**config.mk**
```make
export PLATFORM = asap7
export DESIGN_NAME = spi_slave_rx_mode1
export DESIGN_NICKNAME = d
export VERILOG_FILES = /design/src/rtl/spi_slave_rx_mode1.sv
export SDC_FILE = /design/constraint.sdc
export NUM_CORES = 1
export LEC_CHECK = 0
export BUFFER_PORTS_ARGS = -buffer_cell BUFx2_ASAP7_75t_R
export CAP_MARGIN = 15
export CORE_MARGIN = 1
export CORE_UTILIZATION = 62
export CORNER = WC
export DETAILED_ROUTE_END_ITERATION = 10
export PLACE_DENSITY_LB_ADDON = 0.2
export SLEW_MARGIN = 40
export SYNTH_ARGS = -nofsm -noshare
export SYNTH_HDL_FRONTEND = slang
export SYNTH_SLANG_ARGS = --single-unit
```
**constraint.sdc**
```tcl
# times in ps, capacitances in fF
create_clock -name In_clk -period 920 [get_ports In_clk]
set_clock_uncertainty 20 [all_clocks]
set_input_delay 184 -clock In_clk [delete_from_list [all_inputs] [get_ports In_clk]]
set_output_delay 184 -clock In_clk [all_outputs]
set_load 0.5 [all_outputs]
```
**src/rtl/spi_slave_rx_mode1.sv**
```systemverilog
// SPI mode-1 (CPOL=0, CPHA=1) slave receiver: oversampled pins, MSB-first byte
// capture on SCLK falling edges, one holding register with overrun/frame-error pulses.
module spi_slave_rx_mode1 #(
    parameter int SYNC_STAGES = 2
) (
    input  logic       In_clk,
    input  logic       In_rst_n,
    input  logic       In_spi_cs_n,
    input  logic       In_spi_sclk,
    input  logic       In_spi_mosi,
    input  logic       In_rx_ready,
    output logic [7:0] Out_rx_data,
    output logic       Out_rx_valid,
    output logic       Out_rx_busy,
    output logic       Out_rx_overrun,
    output logic       Out_frame_err
);
    localparam int FILL_W = $clog2(SYNC_STAGES + 2);
    localparam logic [FILL_W-1:0] FILL_DONE = FILL_W'(SYNC_STAGES + 1);

    typedef enum logic {IDLE, ACTIVE} state_t;

    state_t                 state_q, state_d;
    logic [SYNC_STAGES-1:0] csSync_q, sclkSync_q, mosiSync_q;
    logic                   csPrev_q, sclkPrev_q;
    logic [FILL_W-1:0]      fill_q, fill_d;
    logic [2:0]             bitCnt_q, bitCnt_d;
    logic [7:0]             shift_q, shift_d;
    logic [7:0]             data_q, data_d;
    logic                   valid_q, valid_d;
    logic                   overrun_q, overrun_d;
    logic                   frameErr_q, frameErr_d;

    logic       csS, sclkS, mosiS;
    logic       edgesEn, csFall, csRise, sclkFall;
    logic       capture, complete;
    logic [7:0] newByte;

    always_ff @(posedge In_clk or negedge In_rst_n) begin
        if (!In_rst_n) begin
            csSync_q   <= '1;
            sclkSync_q <= '0;
            mosiSync_q <= '0;
            csPrev_q   <= 1'b1;
            sclkPrev_q <= 1'b0;
            fill_q     <= '0;
        end else begin
            csSync_q   <= {csSync_q[SYNC_STAGES-2:0], In_spi_cs_n};
            sclkSync_q <= {sclkSync_q[SYNC_STAGES-2:0], In_spi_sclk};
            mosiSync_q <= {mosiSync_q[SYNC_STAGES-2:0], In_spi_mosi};
            csPrev_q   <= csS;
            sclkPrev_q <= sclkS;
            fill_q     <= fill_d;
        end
    end

    // Edges are suppressed until the chains hold real pin samples, so a CS_N
    // already low at reset release is not mistaken for a falling edge.
    always_comb begin
        csS      = csSync_q[SYNC_STAGES-1];
        sclkS    = sclkSync_q[SYNC_STAGES-1];
        mosiS    = mosiSync_q[SYNC_STAGES-1];
        edgesEn  = (fill_q == FILL_DONE);
        fill_d   = edgesEn ? fill_q : fill_q + 1'b1;
        csFall   = edgesEn & csPrev_q & ~csS;
        csRise   = edgesEn & ~csPrev_q & csS;
        sclkFall = edgesEn & sclkPrev_q & ~sclkS;
    end

    always_ff @(posedge In_clk or negedge In_rst_n) begin
        if (!In_rst_n) state_q <= IDLE;
        else           state_q <= state_d;
    end

    always_comb begin
        state_d = state_q;
        case (state_q)
            IDLE:    if (csFall) state_d = ACTIVE;
            ACTIVE:  if (csRise) state_d = IDLE;
            default: state_d = IDLE;
        endcase
    end

    always_comb begin
        Out_rx_busy = (state_q == ACTIVE);
    end

    always_comb begin
        bitCnt_d   = bitCnt_q;
        shift_d    = shift_q;
        data_d     = data_q;
        valid_d    = valid_q;
        overrun_d  = 1'b0;
        frameErr_d = 1'b0;
        capture    = (state_q == ACTIVE) && sclkFall && !csS;
        complete   = capture && (bitCnt_q == 3'd7);
        newByte    = {shift_q[6:0], mosiS};

        if (state_q == IDLE && csFall) begin
            bitCnt_d = '0;
            shift_d  = '0;
        end else if (state_q == ACTIVE && csRise) begin
            bitCnt_d   = '0;
            frameErr_d = (bitCnt_q != 3'd0);
        end else if (capture) begin
            shift_d  = newByte;
            bitCnt_d = bitCnt_q + 3'd1;
        end

        if (complete) begin
            if (!valid_q || In_rx_ready) begin
                data_d  = newByte;
                valid_d = 1'b1;
            end else begin
                overrun_d = 1'b1;
            end
        end else if (valid_q && In_rx_ready) begin
            valid_d = 1'b0;
        end
    end

    always_ff @(posedge In_clk or negedge In_rst_n) begin
        if (!In_rst_n) begin
            bitCnt_q   <= '0;
            shift_q    <= '0;
            data_q     <= '0;
            valid_q    <= 1'b0;
            overrun_q  <= 1'b0;
            frameErr_q <= 1'b0;
        end else begin
            bitCnt_q   <= bitCnt_d;
            shift_q    <= shift_d;
            data_q     <= data_d;
            valid_q    <= valid_d;
            overrun_q  <= overrun_d;
            frameErr_q <= frameErr_d;
        end
    end

    assign Out_rx_data    = data_q;
    assign Out_rx_valid   = valid_q;
    assign Out_rx_overrun = overrun_q;
    assign Out_frame_err  = frameErr_q;

endmodule

```
[Word level (Yosys, flattened, before mapping)]
Index checks and enable logic that the tools add are counted.
Cells by class
  add/subtract/negate cells: 2
  equality and inequality tests: 4
  mux-type cells: 16
  bitwise logic cells: 10
  reduce and logical (&&, ||, !) cells: 16
Operators with widths (number)
  $mux W7: 3
  $mux W1: 9
  $mux W3: 3
  $and A1 B1 Y1: 6
  $logic_and A1 B1 Y1: 6
  $reduce_and A2 Y1: 3
  $reduce_bool A3 Y1: 2
  $not A1 Y1: 4
  $reduce_bool A2 Y1: 2
  $add A3 B1 Y3 const B: 1
  $eq A3 B3 Y1 const B: 1
  $add A2 B1 Y2 const B: 1
  $eq A2 B2 Y1 const B: 1
  $logic_not A1 Y1: 2
  $ne A2 B1 Y1 const B: 1
  $ne A2 B2 Y1 const B: 1
  $pmux W1 S2: 1
  $logic_or A1 B1 Y1: 1
Storage, ports and cells
  register bits: 32
  bits of input ports: 6
  output and inout bits: 12

[Depth between registers and ports, before layout]
Gate-level depths: netlist of the first run.
  depth after elaboration: 8
  depth in mapped cells: 6

[Worst setup path before layout of the first run]
No wires, ideal clock.
  path type: register -> register
  from: register fill_q[1]
  to: register data_q[0], in the netlist Out_rx_data[0]
  arrival: 374.6 ps
  data required time: 865.4 ps
  path slack: 490.8 ps
  cell stages (with the launch flop): 6
  buffers on the path: 1
  path through: DFFASRHQNx1 OR2x6 OR5x1 BUFx6f NOR3x1 OA21x2
Between the ends
  cells in the longest elaborated chain, start to end: 7
RTL lines
  start: declaration: line 26  | logic [FILL_W-1:0] fill_q, fill_d;
  start signal: assignment: line 53  | fill_q <= fill_d;
  $eq A2 B2 Y1: line 63  | edgesEn = (fill_q == FILL_DONE);
  $and A1 B1 Y1 (2 in series): line 67  | sclkFall = edgesEn & sclkPrev_q & ~sclkS;
  $logic_and A1 B1 Y1 (2 in series): line 95  | capture = (state_q == ACTIVE) && sclkFall && !csS;
  $logic_and A1 B1 Y1: line 96  | complete = capture && (bitCnt_q == 3'd7);
  $reduce_and A2 Y1 (no line)
  end signal: assignment: line 133  | data_q <= data_d;
  end: declaration: line 29  | logic [7:0] data_q, data_d;
Every way passes these cells.
A chain may end at the register's enable or synchronous reset.

[Final worst setup path of the first run]
  from: register fill_q[1]
  to: register data_q[5], in the netlist Out_rx_data[5]
The elaborated chain is that of the path after synthesis.

==> flow_summary.json, run 1 <==
{
  "antennaDiodeCount": 0,
  "synthArstFlopShare_pct": 100,
  "remaining_drc_errors": 0,
  "grt_max_degree": 33,
  "netlist_area_sq_um": 20.5,
  "yosys-top-cells-count": "DFFASRHQNx1 (32), INVx1 (27), OR3x1 (13), NAND2x1 (11), OA21x2 (9)",
  "hold_violations": 0,
  "busiest_layer": "M2",
  "core.rowCount": 20,
  "yosysWarnings": 1,
  "clock-sinks": 32,
  "multi_input_area_sq_um": 6.11,
  "tns_ps": 0,
  "avgSynthCellArea_sq_um": 0.156,
  "cts_tree": "done",
  "yosys.area_share.xor_xnor_pct": 0.784,
  "clock.fmax_mhz": 1970,
  "grt_use_m2_pct": 14.3,
  "dp_hpwl_um": 220,
  "cp_num_buf_inv": 1,
  "numCtsBuffers": 5,
  "cts_setup_buffers": 0,
  "slowest_delay_ps": 117,
  "drive_above_1_share_pct": 28.2,
  "rsz0062_at_grt": "no",
  "htreeDepth": 2,
  "crit_chain": "OR2x6 -> OR5x1 -> BUFx2 -> NOR3x1 -> OA21x2",
  "ff_latch_area_sq_um": 12.1,
  "grtUsagem3_pct": 11.7,
  "cp_slowest_cell": "DFFASRHQNx1",
  "synth_area_leaders": "DFFASRHQNx1 (59%), INVx1 (5.8%), OR3x1 (5.6%)",
  "p_leak_nw": 210,
  "status": "finished, final reports clean",
  "core_sq_um": 30.6,
  "fin_crit_sh_pct": 55.1,
  "die_w_um": 7.74,
  "p_total_mw": 0.0579,
  "vdd_ir_drop_max_mv": 1.56,
  "yosysSeqAreaShare_pct": 59.3,
  "drv_cap": 0,
  "n_fill_cell": 142,
  "endpoint_kind": "flop",
  "route.final.wire_length_um": 283,
  "grtUsageTotal_pct": 6.69,
  "path_delay_family": "simple AND/OR/NAND/NOR gates",
  "first_pass_iters": 2,
  "synth_compound_area_share_pct": 11.6,
  "synth_most_common_cell": "DFFASRHQNx1",
  "syn_inst": 131,
  "postRouteAntennaNets": 0,
  "wire_per_inst_um": 1.30,
  "io_pins": 18,
  "powerDensity_nw_per_um2": 2410,
  "maxSlewViolCount": 0,
  "yosys.area_share.simple_pct": 17.5,
  "cts.reportedPaths.clkPinSlew_ps": 40,
  "cts_root_buffer": "BUFx2",
  "yosysUniqueCellTypes": 22,
  "final_nets": 183,
  "setup_viol": 0,
  "drt-vias-per-instance": 5.53,
  "relSlewSlack_pct": 48.4,
  "die_area_sq_um": 60.0,
  "overflow": 0,
  "crit_fanout": 29,
  "hold_class": "flop to flop",
  "post-route-min-period_ps": 507,
  "synth_seq_cells": 32,
  "gp_congestion": 0.517,
  "area_growth_syn_to_layout_pct": 17.5,
  "crit_path_start_kind": "flop",
  "use_m4_pct": 3.29,
  "cts_resized": 0,
  "synth_comb_area_leader": "simple AND/OR/NAND/NOR gates",
  "hold-worst-slack_ps": 47.0,
  "die_h_um": 7.74,
  "synthAdderAreaFrac_pct": 0,
  "ys.flop_type": "DFFASRHQNx1",
  "routed-via-count": 1201,
  "hold_buffers": 0,
  "start_util_pct": 66.8,
  "grt_pass1_wl_um": 488,
  "clock_latency_ps": 75,
  "worst_pin_slew_ps": 165,
  "worstSetupPathType": "flop to flop",
  "portBuffers": 17,
  "synth_top_area_share_pct": 59.3,
  "yosysTopAreaCell": "DFFASRHQNx1",
  "clockBufferDepth": 2,
  "drt-initial-drc-count": 28,
  "grt_pass1_vias": 1132,
  "cp_data_arrival_time_ps": 532,
  "worstPathRequired_ps": 945
}
==> power by group <==
group          switching (mW)  total [mW]  leakage [nW]  internal, mW
combinational         0.00437     0.00913           125       0.00463
clock                 0.00936      0.0194          11.3        0.0100
sequential            0.00218      0.0294          73.3        0.0271
total                  0.0159      0.0579           210        0.0418
==> worst reg2reg max path: cells and delay by family, from the launching register on <==
kind	cells	stage delay [ps]
simple gates	3	205
compound gates	1	52
buf+inv	1	85
flops	1	117
==> cells in the final DEF (no fill, tap or decap) <==
cell type	Yosys	final
AND2x2	1	1
AND3x1	1	1
AND3x2	2	2
AO21x1	2	2
AOI21x1	1	1
BUFx2	8	22
BUFx3	0	1
BUFx8	0	2
DFFASRHQNx1	32	32
INVx1	27	27
NAND2x1	11	11
NOR2x1	2	2
NOR3x1	1	1
OA211x2	7	7
OA21x2	9	9
OAI21x1	3	3
OR2x2	4	4
OR2x6	1	1
OR3x1	13	13
OR5x1	2	2
TIEHIx1	1	32
XOR2x2	1	1
==> cell families after synthesis <==
| family | Yosys count |
|---|---|
| buf+inv | 37 |
| compound gates | 22 |
| other cells | 1 |
| simple gates | 38 |
| xor+xnor | 1 |
| flops | 32 |
==> path summary, 6_finish.rpt <==
path	start	to	slack, ps	cells past startpoint
setup / recovery	fill_q[1]	Out_rx_data[5]	413	5
hold / removal	csSync_q[0]	csSync_q[1]	47	1
setup reg to reg	fill_q[1]	Out_rx_data[5]	413	5
hold reg to reg	csSync_q[0]	csSync_q[1]	47	1
max in group asynchronous	In_rst_n	csSync_q[0]	701	1
min in group asynchronous	In_rst_n	Out_rx_data[6]	101	1
==> cell type report <==
type | count | area share, %
Sequential cell | 32 | 50.5
Multi-Input combinational cell | 61 | 25.4
Tie cell | 32 | 5.83
Timing Repair Buffer | 18 | 5.52
Inverter | 27 | 4.92
Tap cell | 40 | 4.85
Clock buffer | 7 | 2.97
==> layer usage <==
layer  wire (um)  part of all wire (%)  vias to the layer above
M2           105                    37                      656
M5            13                   4.6                        0
M7             0                     0                        -
M4            30                    11                       16
M6             0                     0                        0
M1             -                     -                      465
M3           134                    47                       64
==> registers in the layout (all words and copies together), names as in the netlist <==
signal,flops
Out_rx_data,8
shift_q,7
bitCnt_q,3
csSync_q,2
fill_q,2
mosiSync_q,2
sclkSync_q,2
Out_frame_err,1
Out_rx_busy,1
Out_rx_overrun,1
Out_rx_valid,1
csPrev_q,1
sclkPrev_q,1
==> metrics by stage <==
step	area [sq um]	setup WS [ps]	std cells	util (%)
2_1_floorplan	21.8	491	162	-
3_3_place_gp	23.3	430	210	76.1
3_5_place_dp	23.3	425	210	76.1
4_1_cts	24.0	412	217	78.5
5_1_grt	24.0	399	217	78.5
6_report	24.0	413	217	78.5
Note: power is estimated with default switching activity, not from simulation.
==> run 2, diff against run 1 <==
CORE_UTILIZATION = 57   (was 62)
clock period = 508 ps   (was 920 ps; I/O delays follow)
==> run 2 against run 1 <==
Die area increased by 6.5%; critical path depth unchanged; maximum frequency increased by 8.4%; largest cell class unchanged; largest power group unchanged.
==> flow_summary.json, run 2 (same netlist as run 1, synthesis figures left out) <==
{
  "status": "finished, final reports clean",
  "cts.reportedPaths.clkPinSlew_ps": 41,
  "portBuffers": 17,
  "clock_latency_ps": 72,
  "cp_data_arrival_time_ps": 490,
  "p_comb_share_pct": 17.9,
  "route.m4.wl_um": 29,
  "vdd_ir_drop_max_mv": 1.24,
  "core.rowCount": 21,
  "overflow": 0,
  "endpoint_kind": "flop",
  "m3_length_um": 153,
  "drt-vias-per-instance": 5.47,
  "core_sq_um": 33.7,
  "p_leak_nw": 209,
  "p_switching_mw": 0.0282,
  "crit_fanout": 23,
  "start_util_pct": 60.7,
  "grtUsageTotal_pct": 6.18,
  "relSlewSlack_pct": 56.0,
  "n_fill_cell": 164,
  "routed-via-count": 1208,
  "clock-sinks": 32,
  "p_int_mw": 0.0658,
  "p_total_mw": 0.0942,
  "cts_tree": "done",
  "hold_violations": 0,
  "multi_input_area_sq_um": 6.11,
  "worstSetupPathType": "flop to flop",
  "stdcell_count": 221,
  "rsz0062_at_grt": "no",
  "grt_pass1_wl_um": 505,
  "p_clk_share_pct": 25.7,
  "wire_per_inst_um": 1.33,
  "numCtsBuffers": 5,
  "gp_congestion": 0.480,
  "power_frac_seq_pct": 56.4,
  "maxSlewViolCount": 0,
  "cts_root_buffer": "BUFx2",
  "post-route-min-period_ps": 467,
  "drive_above_1_share_pct": 29.1,
  "setup_viol": 0,
  "fin_crit_sh_pct": 92.0,
  "hold_class": "input port to asynchronous set/reset pin",
  "final_nets": 187,
  "crit_path_start_kind": "flop",
  "dp_hpwl_um": 223,
  "grt_pass1_vias": 1152,
  "die_h_um": 7.99,
  "cts_setup_buffers": 0,
  "place_inst": 213,
  "route.final.wire_length_um": 294,
  "clockBufferDepth": 2,
  "remaining_drc_errors": 0,
  "powerDensity_nw_per_um2": 3910,
  "clock.fmax_mhz": 2140,
  "htreeDepth": 2,
  "area_growth_syn_to_layout_pct": 17.7,
  "layout_common_cells": "DFFASRHQNx1 (32), TIEHIx1 (32), INVx1 (27)",
  "die_w_um": 7.99,
  "die_area_sq_um": 63.8,
  "largest_reg_flops": 8,
  "postRouteAntennaNets": 0,
  "drt-initial-drc-count": 26,
  "worst_pin_slew_ps": 141,
  "first_pass_iters": 2,
  "io_pins": 18,
  "grt_max_degree": 24,
  "hold-worst-slack_ps": 21.7,
  "drv_cap": 0,
  "antennaDiodeCount": 0,
  "ff_latch_area_sq_um": 12.1,
  "p_sw_share_pct": 29.9,
  "tns_ps": 0,
  "worstPathRequired_ps": 531,
  "wl_m2_um": 103
}
## run 2: cell count changes in the layout (fill, tap and decap cells not counted), sizes merged
cell  previous run  this run
BUF             25        27
## run 2: worst max-delay path, stage by stage (launching register included)
cell and delay (ps):
DFFASRHQNx1 119, OR2x6 57, OR5x1 115, BUFx6f 60, NAND2x1 21, OA211x2 41
## run 2: layout make-up
class | count | area share [%]
timing repair buffer | 22 | 6.96
clock buffer | 5 | 1.51
sequential | 32 | 50.4
tie | 32 | 5.81
tap | 42 | 5.08
multi-input combinational | 61 | 25.4
inverter | 27 | 4.90
## run 2: path summary, 6_finish.rpt
kind	from	cells after the start	slack [ps]	end
max	fill_q[1]	5	41	shift_q[0]
min	In_rst_n	1	22	Out_rx_data[2]
max reg2reg	fill_q[1]	5	41	shift_q[0]
min reg2reg	sclkSync_q[1]	1	46	sclkPrev_q
max in group asynchronous	In_rst_n	2	318	sclkSync_q[1]
min in group In_clk	In_spi_cs_n	2	32	csSync_q[0]
## run 2: layer usage
layer	vias to the layer above	GRT usage [%]	part of all wire, %
M7	-	0	0
M5	0	2.26	2.4
M3	69	12.8	52
M2	658	12.5	35
M4	10	2.85	9.9
M1	471	-	-
M6	0	0	0
## run 2: stage by stage
stage / util [%] / setup slack [ps] / area (sq um)
after detailed placement: 69.8 / 50.6 / 23.5
final: 71.5 / 40.8 / 24.1
after CTS: 70.9 / 43.2 / 23.9
after floorplan: - / 78.8 / 21.8
after global placement: 69.8 / 56.5 / 23.5
after global routing: 71.5 / 33.5 / 24.1
## run 2: timing repair
| item | in CTS | in global routing |
|---|---|---|
| hold buffers | 0 | 3 |
| gates resized for setup | 0 | 0 |
| endpoints found under the hold margin | 0 | 3 |
## run 2: power by group through the flow
stage | Sequential (mW) | Clock (mW) | Combinational [mW]
after floorplan | 0.0539 | 0 | 0.0157
after global placement | 0.0542 | 0 | 0.0161
after detailed placement | 0.0544 | 0 | 0.0165
after CTS | 0.0531 | 0.0249 | 0.0166
after global routing | 0.0534 | 0.0263 | 0.0179
final | 0.0531 | 0.0242 | 0.0169
